[src/rtl/cnn_tile_scheduler.sv]
// Walks row x input-tile x output-tile beats for one CNN layer, fetching a weight tile per output tile.
// Beats are issued combinationally on dat_rdy while running; DRAIN flushes the datapath before done.
module cnn_tile_scheduler #(
  parameter int HEIGHT_W  = 8,
  parameter int WDIV_W    = 6,
  parameter int DRAIN_CYC = 4
) (
  input  logic                clk,
  input  logic                rst_n,
  input  logic                start,
  input  logic                abort,
  input  logic [HEIGHT_W-1:0] height,
  input  logic [WDIV_W-1:0]   Win_div_Tin,
  input  logic [WDIV_W-1:0]   Wout_div_Tout,
  input  logic                dat_rdy,
  input  logic                wt_ack,
  output logic                wt_req,
  output logic                dat_vld,
  output logic [HEIGHT_W-1:0] h_idx,
  output logic [WDIV_W-1:0]   win_idx,
  output logic [WDIV_W-1:0]   wout_idx,
  output logic                tile_first,
  output logic                tile_last,
  output logic                busy,
  output logic                done,
  output logic                cfg_err
);

  localparam int DCW = (DRAIN_CYC > 1) ? $clog2(DRAIN_CYC) : 1;

  typedef enum logic [2:0] {
    S_IDLE,
    S_WT_REQ,
    S_RUN,
    S_DRAIN,
    S_DONE
  } state_t;

  state_t              r_state;
  logic [HEIGHT_W-1:0] r_height;
  logic [WDIV_W-1:0]   r_win;
  logic [WDIV_W-1:0]   r_wout;
  logic [HEIGHT_W-1:0] r_h;
  logic [WDIV_W-1:0]   r_wi;
  logic [WDIV_W-1:0]   r_wo;
  logic [DCW-1:0]      r_dcnt;
  logic                r_cfg_err;

  state_t              w_state_nxt;
  logic [HEIGHT_W-1:0] w_height_nxt;
  logic [WDIV_W-1:0]   w_win_nxt;
  logic [WDIV_W-1:0]   w_wout_nxt;
  logic [HEIGHT_W-1:0] w_h_nxt;
  logic [WDIV_W-1:0]   w_wi_nxt;
  logic [WDIV_W-1:0]   w_wo_nxt;
  logic [DCW-1:0]      w_dcnt_nxt;
  logic                w_cfg_err_nxt;

  logic w_cfg_ok;
  logic w_beat;
  logic w_h_last;
  logic w_wi_last;
  logic w_wo_last;

  assign w_cfg_ok = (|height) && (|Win_div_Tin) && (|Wout_div_Tout);
  assign w_beat   = (r_state == S_RUN) && dat_rdy;

  // Latched configs are never zero while running, so the minus-one cannot underflow.
  assign w_h_last  = (r_h  == r_height - HEIGHT_W'(1));
  assign w_wi_last = (r_wi == r_win    - WDIV_W'(1));
  assign w_wo_last = (r_wo == r_wout   - WDIV_W'(1));

  always_comb begin
    w_state_nxt   = r_state;
    w_height_nxt  = r_height;
    w_win_nxt     = r_win;
    w_wout_nxt    = r_wout;
    w_h_nxt       = r_h;
    w_wi_nxt      = r_wi;
    w_wo_nxt      = r_wo;
    w_dcnt_nxt    = r_dcnt;
    w_cfg_err_nxt = 1'b0;

    case (r_state)
      S_IDLE: begin
        if (start) begin
          if (w_cfg_ok) begin
            w_state_nxt  = S_WT_REQ;
            w_height_nxt = height;
            w_win_nxt    = Win_div_Tin;
            w_wout_nxt   = Wout_div_Tout;
            w_h_nxt      = '0;
            w_wi_nxt     = '0;
            w_wo_nxt     = '0;
            w_dcnt_nxt   = '0;
          end else begin
            w_cfg_err_nxt = 1'b1;
          end
        end
      end
      S_WT_REQ: begin
        if (wt_ack) w_state_nxt = S_RUN;
      end
      S_RUN: begin
        if (dat_rdy) begin
          if (!w_h_last) begin
            w_h_nxt = r_h + HEIGHT_W'(1);
          end else begin
            w_h_nxt = '0;
            if (!w_wi_last) begin
              w_wi_nxt = r_wi + WDIV_W'(1);
            end else begin
              w_wi_nxt = '0;
              if (!w_wo_last) begin
                w_wo_nxt    = r_wo + WDIV_W'(1);
                w_state_nxt = S_WT_REQ;
              end else begin
                w_wo_nxt    = '0;
                w_dcnt_nxt  = '0;
                w_state_nxt = S_DRAIN;
              end
            end
          end
        end
      end
      S_DRAIN: begin
        if (r_dcnt == DCW'(DRAIN_CYC - 1)) w_state_nxt = S_DONE;
        else                               w_dcnt_nxt  = r_dcnt + DCW'(1);
      end
      S_DONE:  w_state_nxt = S_IDLE;
      default: w_state_nxt = S_IDLE;
    endcase

    // Abort overrides every progression decision made above.
    if (abort && (r_state != S_IDLE)) begin
      w_state_nxt = S_IDLE;
      w_h_nxt     = '0;
      w_wi_nxt    = '0;
      w_wo_nxt    = '0;
      w_dcnt_nxt  = '0;
    end
  end

  always_ff @(posedge clk) begin
    if (!rst_n) begin
      r_state   <= S_IDLE;
      r_height  <= '0;
      r_win     <= '0;
      r_wout    <= '0;
      r_h       <= '0;
      r_wi      <= '0;
      r_wo      <= '0;
      r_dcnt    <= '0;
      r_cfg_err <= 1'b0;
    end else begin
      r_state   <= w_state_nxt;
      r_height  <= w_height_nxt;
      r_win     <= w_win_nxt;
      r_wout    <= w_wout_nxt;
      r_h       <= w_h_nxt;
      r_wi      <= w_wi_nxt;
      r_wo      <= w_wo_nxt;
      r_dcnt    <= w_dcnt_nxt;
      r_cfg_err <= w_cfg_err_nxt;
    end
  end

  assign wt_req     = (r_state == S_WT_REQ);
  assign dat_vld    = w_beat;
  assign h_idx      = r_h;
  assign win_idx    = r_wi;
  assign wout_idx   = r_wo;
  assign tile_first = w_beat && (r_h == '0) && (r_wi == '0);
  assign tile_last  = w_beat && w_h_last && w_wi_last;
  assign busy       = (r_state != S_IDLE);
  assign done       = (r_state == S_DONE);
  assign cfg_err    = r_cfg_err;

endmodule

[config.mk]
export PLATFORM = asap7
export DESIGN_NAME = cnn_tile_scheduler
export DESIGN_NICKNAME = d
export VERILOG_FILES = /design/src/rtl/cnn_tile_scheduler.sv
export SDC_FILE = /design/constraint.sdc
export NUM_CORES = 1
export LEC_CHECK = 0
export BUFFER_PORTS_ARGS = -buffer_cell BUFx2_ASAP7_75t_R
export CAP_MARGIN = 40
export CORE_AREA = 1.2 1.2 10.2 10.4
export CORNER = WC
export CTS_CLUSTER_SIZE = 14
export DETAILED_ROUTE_END_ITERATION = 10
export DIE_AREA = 0 0 11.4 11.6
export HOLD_SLACK_MARGIN = 10.0
export PLACE_DENSITY = 0.82
export RECOVER_POWER = 50
export SYNTH_ARGS = -nofsm -noshare
export SYNTH_HDL_FRONTEND = slang
export SYNTH_SLANG_ARGS = --single-unit
[constraint.sdc]
# times in ps, capacitances in fF
create_clock -name clk -period 660 [get_ports clk]
set_clock_uncertainty 5 [all_clocks]
set_input_delay 165 -clock clk [delete_from_list [all_inputs] [get_ports clk]]
set_output_delay 165 -clock clk [all_outputs]
set_load 1 [all_outputs]
* After elaboration in Yosys (flattened, before gate mapping) *
Index checks and enable logic that the tools add are counted.

cells by class
  order comparisons = 0
  divide/modulo/power cells = 0
  equality and inequality tests = 17
  multipliers = 0
  shift operators = 0
  multiplexer cells = 34
  bitwise logic cells = 1
  reductions and logical operators = 25
  add/subtract/negate cells = 7

operators with widths
  cell                                                                 count
  6-bit two-way mux                                                    9
  8-bit two-way mux                                                    4
  6-bit one-hot mux with 2 select lines                                2
  3-bit two-way mux                                                    7
  2-bit inequality test (second input constant)                        9
  2-bit two-way mux                                                    8
  8-bit one-hot mux with 2 select lines                                1
  6-bit by 1-bit adder with 6-bit output (second input constant)       2
  6-bit == test                                                        2
  3-bit one-hot mux with 4 select lines                                1
  6-bit OR reduction                                                   2
  6-bit by 1-bit subtractor with 6-bit output (second input constant)  2
  8-bit by 1-bit adder with 8-bit output (second input constant)       1
  8-bit == test                                                        1
  1-bit logical AND                                                    8
  8-bit zero test                                                      1
  8-bit AND reduction                                                  1
  8-bit OR reduction                                                   1
  8-bit by 1-bit subtractor with 8-bit output (second input constant)  1
  7-bit AND reduction                                                  1
  3-bit by 2-bit == test with 1-bit output (second input constant)     2
  6-bit zero test                                                      1
  2-bit one-hot mux with 3 select lines                                1
  3-bit AND reduction                                                  2
  other kinds (13)                                                     14

storage, ports and cells
  ROM bits = 0
  register bits after elaboration = 46
  RAM bits = 0
  input port bits = 26
  memories kept = 0
  output and inout bits = 27
  bits in latches = 0
  word-level logic and storage cells = 93

* Longest topological paths before layout *
Gate-level depths: netlist (run 1).

  depth in word-level cells = 7
  gate-level depth with buffers = 9
  mapped depth without buffers = 7

* Worst setup path before layout (run 1) *
OpenSTA, ideal clock, no wires.

  path type = input port to flip-flop
  start point = in start
  end point = reg r_h[7] (netlist: h_idx[7])
  required time = 625.5 ps
  stages = 8
  arrival time = 550.2 ps
  path buffers = 1
  library setup time = 29.5 ps
  setup slack = 75.3 ps
  path through = AND4x1 OA21x2 BUFx6f AOI22x1 OR4x1 OR5x1 XNOR2x1 AND3x2

on the way
  cells in the longest elaborated chain, start to end = 2

ends and longest elaborated chain
  what                                    line  RTL
  start: declaration                      10    input logic start,
  2-bit inequality test (no source line)  -
  4-bit AND reduction (no source line)    -
  end signal: assignment                  160   r_h <= w_h_nxt;
  end: declaration                        43    logic [HEIGHT_W-1:0] r_h;

Every way passes these cells.
A chain may end at the register's enable or synchronous reset.

* Worst setup path in the final report (run 1) *
  start point = reg r_height[2]
  end point = out tile_last

on the way
  cells in the longest elaborated chain, start to end = 4

ends and longest elaborated chain
  what                                         line  RTL
  start: declaration                           40    logic [HEIGHT_W-1:0] r_height;
  start signal: assignment                     157   r_height <= w_height_nxt;
  8-bit by 1-bit subtractor with 8-bit output  69    assign w_h_last = (r_h == r_height - HEIGHT_W'(1));
  8-bit == test                                69
  1-bit logical AND (2 in series)              174   assign tile_last = w_beat && w_h_last && w_wi_last;
  end: declaration                             23    output logic tile_last,

Every way passes these cells.

==> flow_summary.toml, run 1 <==
[power_and_ir_drop]
clkPwrFrac_pct = 19.7
p_seq_share_pct = 39.7
leakage_nw = 628.5
p_comb_share_pct = 40.6
cellPowerDensity_nw_per_um2 = 4118
switching_share_pct = 33.21
intPower_uw = 137.4
ir_worst_vdd_uv = 1176
p_sw_uw = 68.63
power.total_uw = 206.6

[synthesis]
synth_cells = 375
netlist_area_um2 = 45.42
ys_seq_area_share_pct = 29.53
syn_nets = 401
synth_seq_cells = 46
syn_area_per_cell_um2 = 0.1211
ys_warn_count = 1
yosys.cell_types.count = 32

[placed_design]
dp_cells = 457
io_buffers = 52
dp_slack_ps = 62.07
detailed_place_hpwl_um = 699.3
place_congestion = 0.5753
dpl-instance-area_um2 = 48.32

[route]
routed.top_layer = "M5"
detail_route.wl_per_cell_um = 1.870
vias = 3445
drc = 0
ant_nets = 0
drt-initial-drc-count = 63
m3_length_um = 442
routed_via_density = 7.222
wl_m2_um = 342
wl_m4_um = 78
route.final.wire_length_um = 892
dr.pass1.iters = 3

[critical_path]
crit_top_cell = "BUFx3"
crit_family = "simple AND/OR/NAND/NOR gates"
critPathMaxFanout = 3
cp_data_required_time_ps = 490
critPathKind = "flop to output port"
end_kind = "output port"
slowest_delay_ps = 99
critPathArrivalTime_ps = 496
cp-start-kind = "flop"
path_buf_inv = 2
cp_cell_sequence = "BUFx3 > XOR2x2 > AND5x1 > OR3x1 > AND4x2 > AND4x1 > BUFx3"
critPathSlowestCell = "DFFHQNx1"

[clocking]
clkTransAtPathRegs_ps = 66
htreeDepth = 2
cts_tree = "built"
numClockSinks = 46
clock_latency_ps = 84
cts_made_buffers = 5
cts_hold_buffers = 0
cts_buffer_depth = 2
cts_root_buf = "BUFx2"

[grt]
grt_max_degree = 23
groute.usage.overall_pct = 8.076
grt_pass1_wl_um = 1451
grt_pass1_vias = 3221
grt_overflow = 0

[timing]
finalHoldViolCount = 0
setup_viol = 1
fin_crit_sh_pct = 101.0
max_freq_ghz = 1.501
rsz0062_at_grt = "true"
slew_viol_final = 0
slew_headroom_pct = 44.80
layout_min_cycle_time_ps = 666.4
fin_ws_ps = -6.366
worst_pin_slew_ps = 176.6

[floorplanning]
initial_core_util_pct = 57.21
core_um2 = 79.39
die_x_um = 11.40
io_pins = 53
die_y_um = 11.60
dieArea_um2 = 132.2
row_count = 33

[layout]
layout-drive-gt1-share_pct = 40.39
mostFrequentLayoutCell = "BUFx2"
diodes = 0
nets = 436
final_cell_mix = "BUFx2 (74), DFFHQNx1 (46), INVx1 (39), NAND2x1 (29)"
final_area_um2 = 50.17
area_delta_synth_final_pct = 10.46
final_cells = 477

[status]
violations = "negative setup slack"
status = "finished, violations left"

[min_path]
hold_path_class = "flop to flop"

[run]
maxCapViolCount = 0
==> per-stage QoR <==
step	hold WS, ps	setup TNS (ps)	utilization, %
2_1_floorplan	77.62	0	-
3_3_place_gp	84.81	0	60.86
3_5_place_dp	86.53	0	60.86
4_1_cts	87.10	-5.794	63.31
5_1_grt	90.71	-22.39	63.20
6_report	85.31	-6.366	63.20
==> cells in the mapped netlist <==
master,number,share of area (%)
AND2x2,4,0.77
AND3x1,11,2.1
AND3x2,1,0.22
AND4x1,16,3.6
AND5x1,9,2.3
AO21x1,24,4.6
AO21x2,1,0.22
AOI211x1,3,1.2
AOI21x1,7,1.8
AOI22x1,1,0.32
BUFx2,38,6.1
BUFx3,3,0.58
BUFx6f,2,0.64
DFFHQNx1,46,30
INVx1,37,3.6
INVx2,2,0.26
NAND2x1,29,5.6
NAND3x1,3,1.1
NOR2x1,5,0.96
NOR3x1,3,1.1
OA211x2,24,6.2
OA21x2,16,3.6
OA22x2,1,0.32
OAI21x1,7,1.8
OAI22x1,5,1.6
OR2x2,14,2.7
OR3x1,17,3.3
OR4x1,13,2.9
OR5x1,6,1.5
XNOR2x1,2,0.77
XNOR2x2,19,6.7
XOR2x2,6,2.1
==> area by class of cell <==
class / count / area (um^2)
timing repair buffer: 71 / 5.220
clock buffer: 7 / 0.8748
tap: 66 / 1.925
multi-input combinational: 247 / 26.96
sequential: 46 / 13.41
clock inverter: 1 / 0.07290
inverter: 39 / 1.706
fill: 442 / 29.22
==> final timing paths <==
kind | to | slack [ps] | startpoint | cells after the start
hold / removal | wout_idx[5]$_SDFFE_PP0P_ | 85 | wout_idx[5]$_SDFFE_PP0P_ | 1
setup / recovery | tile_last | -6 | r_height[2]$_SDFFE_PN0P_ | 7
setup reg to reg | r_state[1]$_SDFFE_PP0P_ | 33 | win_idx[5]$_SDFFE_PP0P_ | 11
hold reg to reg | wout_idx[5]$_SDFFE_PP0P_ | 85 | wout_idx[5]$_SDFFE_PP0P_ | 1
==> flip-flops by register name (all words and copies together) (netlist names) <==
name and count:
r_wout 6, r_height 8, h_idx 8, wout_idx 6
r_dcnt 2, r_state 3, win_idx 6, r_win 6
cfg_err 1
==> cells by family (layout without fill, tap and decap cells) <==
kind of cell,count (synthesis),in the layout,synth area share [%]
AND/OR/NAND/NOR,131,131,28.12
AO/OA/AOI/OAI,89,89,21.61
buffers and inverters,82,118,11.14
flip-flops,46,46,29.53
XOR/XNOR,27,27,9.599
==> power groups by stage <==
stage	clock [mW]	sequential (mW)	combinational, mW
after global placement	0	0.0857	0.0784
after floorplan	0	0.0836	0.0776
after global routing	0.0423	0.0827	0.0877
after CTS	0.0407	0.0819	0.0837
final	0.0407	0.0821	0.0838
after detailed placement	0	0.0859	0.0794
==> metal layers <==
layer,vias to the layer above,track usage (%)
M7,-,0
M6,0,0
M5,0,2.193
M4,44,1.971
M3,191,16.91
M2,1839,17.92
M1,1371,-
==> what timing repair did <==
| item | CTS | global route |
|---|---|---|
| endpoints found under the setup margin | 1 | 7 |
| setup buffers | 13 | 0 |
| cloned | 0 | 0 |
| resized for setup | 1 | 1 |
| pin swaps | 4 | 2 |
Note: power is estimated with default switching activity, not from simulation.
==> run 2, diff against run 1 <==
--- a/config.mk
+++ b/config.mk
@@ -12,8 +12,9 @@
 export CTS_CLUSTER_SIZE = 14
 export DETAILED_ROUTE_END_ITERATION = 10
 export DIE_AREA = 0 0 11.4 11.6
+export GPL_ROUTABILITY_DRIVEN = 0
 export HOLD_SLACK_MARGIN = 10.0
-export PLACE_DENSITY = 0.82
+export PLACE_DENSITY = 0.81
 export RECOVER_POWER = 50
 export SYNTH_ARGS = -nofsm -noshare
 export SYNTH_HDL_FRONTEND = slang
==> run 2 against run 1 <==
  * The flow still finishes with violations (negative setup slack)
  * Sequential power down 0.7%
  * Largest power group unchanged
  * Die area unchanged
  * Wire length down 1.3%
  * Critical endpoint unchanged
  * Maximum frequency up 0.52%
  * Worst setup slack better by 3.5 ps
  * Flip-flop and latch count unchanged
  * Global-route usage up 0.13 points
  * Critical path depth down 1
  * Highest routed layer unchanged
==> flow_summary.toml, run 2 (same netlist as run 1, synthesis figures left out) <==
[status]
status = "finished, violations left"
violations = "negative setup slack"

[power_and_ir_drop]
clkPwrFrac_pct = 17.3
intPower_uw = 132.8
p_sw_uw = 67.85
leakage_nw = 626.2
ir_worst_vdd_uv = 1156
p_seq_share_pct = 40.5
switching_share_pct = 33.70
p_comb_share_pct = 42.2
cellPowerDensity_nw_per_um2 = 4008
power.total_uw = 201.3

[timing]
setup_tns_ps = -2.896
setup_viol = 1
finalHoldViolCount = 0
layout_min_cycle_time_ps = 662.9
fin_crit_sh_pct = 100.4
rsz0062_at_grt = "true"
fin_ws_ps = -2.896
slew_headroom_pct = 41.53
whs_ps = 83.85
max_freq_ghz = 1.509
slew_viol_final = 0
worst_pin_slew_ps = 187.1

[route]
wl_m2_um = 353
routed_via_density = 7.183
route.final.wire_length_um = 880
drt-initial-drc-count = 70
vias = 3448
dr.pass1.iters = 3
m3_length_um = 403
detail_route.wl_per_cell_um = 1.833
drc = 0
ant_nets = 0
wl_m4_um = 97

[grt]
grt_pass1_wl_um = 1481
m2_usage_pct = 19.81
grt_util_m3_pct = 15.78
grt_overflow = 0
grt_pass1_vias = 3146
busiest_layer = "M2"
grt_max_degree = 33
groute.usage.overall_pct = 8.201
use_m4_pct = 2.207

[critical_path]
ff2ff_setup_slack_ps = 86
r2r_cells = 7
cp_data_required_time_ps = 490
slowest_delay_ps = 120
critPathSlowestCell = "DFFHQNx1"
cp-start-kind = "flop"
r2r_start = "r_height[2]$_SDFFE_PN0P_"
r2r_end = "h_idx[1]$_SDFFE_PP0P_"
critPathMaxFanout = 4
critPathArrivalTime_ps = 493
critPathKind = "flop to output port"
crit_path_end = "tile_last"
worstSetupStartpoint = "win_idx[5]$_SDFFE_PP0P_"
end_kind = "output port"
cp_cell_sequence = "XNOR2x1 > OR5x1 > OA211x2 > AOI211x1 > AND4x1 > BUFx3"
cp.depth = 6
path_buf_inv = 1
crit_family = "simple AND/OR/NAND/NOR gates"

[floorplanning]
io_pins = 53
die_x_um = 11.40
dieArea_um2 = 132.2
core_um2 = 79.39
initial_core_util_pct = 57.21
row_count = 33
die_y_um = 11.60

[clocking]
cts_root_buf = "BUFx2"
clock_latency_ps = 84
htreeDepth = 2
cts_hold_buffers = 0
cts_made_buffers = 5
clkTransAtPathRegs_ps = 66
cts_tree = "built"
numClockSinks = 46
cts_buffer_depth = 2

[layout]
diodes = 0
mostFrequentLayoutCell = "BUFx2"
fillers = 425
area_delta_synth_final_pct = 10.59
nets = 439
final_area_um2 = 50.23
layout-drive-gt1-share_pct = 40.82
final_cell_mix = "BUFx2 (75), DFFHQNx1 (46), INVx1 (39), NAND2x1 (29)"

[min_path]
min_path_cells = 1
hold_path_class = "flop to flop"
min_from = "wout_idx[5]$_SDFFE_PP0P_"

[placed_design]
detailed_place_hpwl_um = 679.7
dpl-instance-area_um2 = 48.33
io_buffers = 52

[run]
maxCapViolCount = 0
## run 2: power groups by stage
stage                     clock (mW)  combinational (mW)  sequential (mW)
after floorplan                    0              0.0776           0.0836
after global placement             0              0.0784           0.0857
after detailed placement           0              0.0790           0.0858
after CTS                     0.0348              0.0831           0.0817
after global routing          0.0367              0.0893           0.0823
final                         0.0349              0.0849           0.0815
## run 2: per-stage QoR
stage               cells  utilization, %  worst slack (ps)
finish                480           63.27            -2.896
CTS                   475           62.85            -4.540
floorplan             375               -             75.30
global placement      457           60.88             75.81
global route          480           63.27            -18.54
detailed placement    457           60.88             67.98
## run 2: worst min path at each step
| stage | endpoint |
|---|---|
| CTS | wout_idx[5]$_SDFFE_PP0P_ |
| finish | wout_idx[5]$_SDFFE_PP0P_ |
| global route | wout_idx[5]$_SDFFE_PP0P_ |
| detailed placement | wout_idx[5]$_SDFFE_PP0P_ |
| floorplan | wout_idx[5]$_SDFFE_PP0P_ |
| global placement | wout_idx[5]$_SDFFE_PP0P_ |
## run 2: cell type report
class                           count  area (um^2)  area share (%)
Clock buffer                        8       0.7582           1.509
Multi-Input combinational cell    247        26.96           53.67
Tap cell                           66        1.925           3.832
Sequential cell                    46        13.41           26.71
Inverter                           39        1.706           3.396
Timing Repair Buffer               74        5.468           10.89
## run 2: metal layers
metal / part of all wire, % / up-vias
M5: 2.8 / 0
M1: - / 1376
M4: 11 / 28
M2: 40 / 1804
M6: 0 / 0
M7: 0 / -
M3: 46 / 240
## run 2: repair_timing
action / CTS / global route
gates resized for setup: 1 / 1
pin swaps: 4 / 4
setup buffers: 10 / 5
endpoints found under the setup margin: 1 / 2
==> run 3, diff against run 2 <==
--- a/config.mk
+++ b/config.mk
@@ -14,7 +14,7 @@
 export DIE_AREA = 0 0 11.4 11.6
 export GPL_ROUTABILITY_DRIVEN = 0
 export HOLD_SLACK_MARGIN = 10.0
-export PLACE_DENSITY = 0.81
+export PLACE_DENSITY = 0.88
 export RECOVER_POWER = 50
 export SYNTH_ARGS = -nofsm -noshare
 export SYNTH_HDL_FRONTEND = slang
==> run 3 against run 2 <==
  * The run now ends clean
  * Sequential share of layout area unchanged
  * Worst setup slack better by 6.1 ps
  * Maximum frequency up 0.93%
  * Die area did not move
  * Cell area unchanged
  * Register-to-register slack worse by 4 ps
  * Flip-flop and latch count is the same
  * Non-clock buffer count shrank 1
  * Core utilization unchanged
  * Wire length grew 1.9%
  * Critical endpoint unchanged
  * Largest cell class unchanged
==> flow_summary.toml, run 3 (same netlist as run 1, synthesis figures left out) <==
[status]
status = "finished, final reports clean"

[route]
ant_nets = 0
drc = 0
dr.pass1.iters = 3
detail_route.wl_per_cell_um = 1.873
routed_via_density = 7.273
vias = 3484
route.final.wire_length_um = 897
drt-initial-drc-count = 91

[layout]
layout-drive-gt1-share_pct = 40.68
nets = 438
final_area_um2 = 50.23
mostFrequentLayoutCell = "BUFx2"
fillers = 424
final_util_pct = 63.27
final_cell_mix = "BUFx2 (76), DFFHQNx1 (46), INVx1 (39), NAND2x1 (29)"
diodes = 0
area_delta_synth_final_pct = 10.59

[timing]
worst_pin_slew_ps = 170.9
finalHoldViolCount = 0
fin_crit_sh_pct = 99.51
max_freq_ghz = 1.523
slew_headroom_pct = 46.61
slew_viol_final = 0
whs_ps = 86.10
setup_viol = 0
layout_min_cycle_time_ps = 656.8
rsz0062_at_grt = "true"

[clocking]
cts_tree = "built"
clock_latency_ps = 84
cts_hold_buffers = 0
cts_root_buf = "BUFx2"
cts_buffer_depth = 2
clkTransAtPathRegs_ps = 63
htreeDepth = 2
numClockSinks = 46
cts_made_buffers = 5

[power_and_ir_drop]
ir_worst_vdd_uv = 1469
cellPowerDensity_nw_per_um2 = 3977
leakage_nw = 623.3

[grt]
groute.usage.overall_pct = 8.163
grt_pass1_vias = 3197
grt_overflow = 0
grt_pass1_wl_um = 1459
grt_max_degree = 23

[floorplanning]
dieArea_um2 = 132.2
die_y_um = 11.60
core_um2 = 79.39
row_count = 33
io_pins = 53
die_x_um = 11.40
initial_core_util_pct = 57.21

[placed_design]
dpl-instance-area_um2 = 48.32
detailed_place_hpwl_um = 694.3
io_buffers = 52

[run]
maxCapViolCount = 0

[critical_path]
cp_data_required_time_ps = 490
critPathArrivalTime_ps = 487
critPathKind = "flop to output port"
cp-start-kind = "flop"
critPathMaxFanout = 3
end_kind = "output port"

[min_path]
hold_path_class = "flop to flop"
==> run 3: cell count changes in the layout (fill, tap and decap cells not counted), sizes merged <==
cell	change
BUF	-1
==> run 3: metrics by stage <==
stage / TNS [ps] / std cells / power [mW] / worst slack [ps]
finish: 0 / 479 / 0.1998 / 3.241
global route: -14.56 / 479 / 0.2060 / -14.56
CTS: 0 / 476 / 0.1978 / 0.9400
detailed placement: 0 / 457 / 0.1652 / 64.39
global placement: 0 / 457 / 0.1637 / 67.63
floorplan: 0 / 375 / 0.1612 / 75.30
==> run 3: path summary, 6_finish.rpt <==
kind	from	to	slack, ps	cells past startpoint
max	win_idx[5]$_SDFFE_PP0P_	tile_last	3	6
min reg2reg	wout_idx[5]$_SDFFE_PP0P_	wout_idx[5]$_SDFFE_PP0P_	86	1
max reg2reg	win_idx[5]$_SDFFE_PP0P_	r_state[1]$_SDFFE_PP0P_	83	9
min	wout_idx[5]$_SDFFE_PP0P_	wout_idx[5]$_SDFFE_PP0P_	86	1
==> run 3: worst max-delay path, cell delays in order (launching register included) <==
cell	delay, ps
DFFHQNx1	117
XNOR2x1	48
OR5x1	73
OA211x2	58
AOI211x1	29
AND4x1	50
BUFx3	28
==> run 3: where the power goes <==
part / internal, mW / switching [mW] / leakage (nW) / total (mW)
Clock: 0.0125 / 0.0202 / 10.4 / 0.0327
Sequential: 0.0744 / 0.00763 / 122 / 0.0822
Combinational: 0.0437 / 0.0408 / 491 / 0.0849
Total: 0.131 / 0.0686 / 623 / 0.200
==> run 3: what timing repair did <==
| item | CTS | global route |
|---|---|---|
| endpoints found under the setup margin | 1 | 1 |
| hold endpoints to repair | 0 | 0 |
| setup buffers | 11 | 3 |
| gates resized for setup | 0 | 2 |
| gates cloned | 0 | 0 |
| pin swaps | 1 | 7 |
==> run 3: final cells by class <==
class	count	area [um^2]	area share (%)
multi-input combinational	247	27.12	53.99
timing repair buffer	73	5.351	10.65
sequential	46	13.41	26.71
inverter	39	1.706	3.396
clock buffer	8	0.7144	1.422
tap	66	1.925	3.832
==> run 3: routing by layer <==
| metal | routed length, um | up-vias | GRT usage (%) | part of all wire [%] |
|---|---|---|---|---|
| M1 | - | 1374 | - | - |
| M5 | 27 | 0 | 2.254 | 3.0 |
| M4 | 97 | 29 | 2.059 | 11 |
| M7 | 0 | - | 0 | 0 |
| M2 | 340 | 1845 | 18.46 | 38 |
| M3 | 432 | 236 | 16.70 | 48 |
| M6 | 0 | 0 | 0 | 0 |
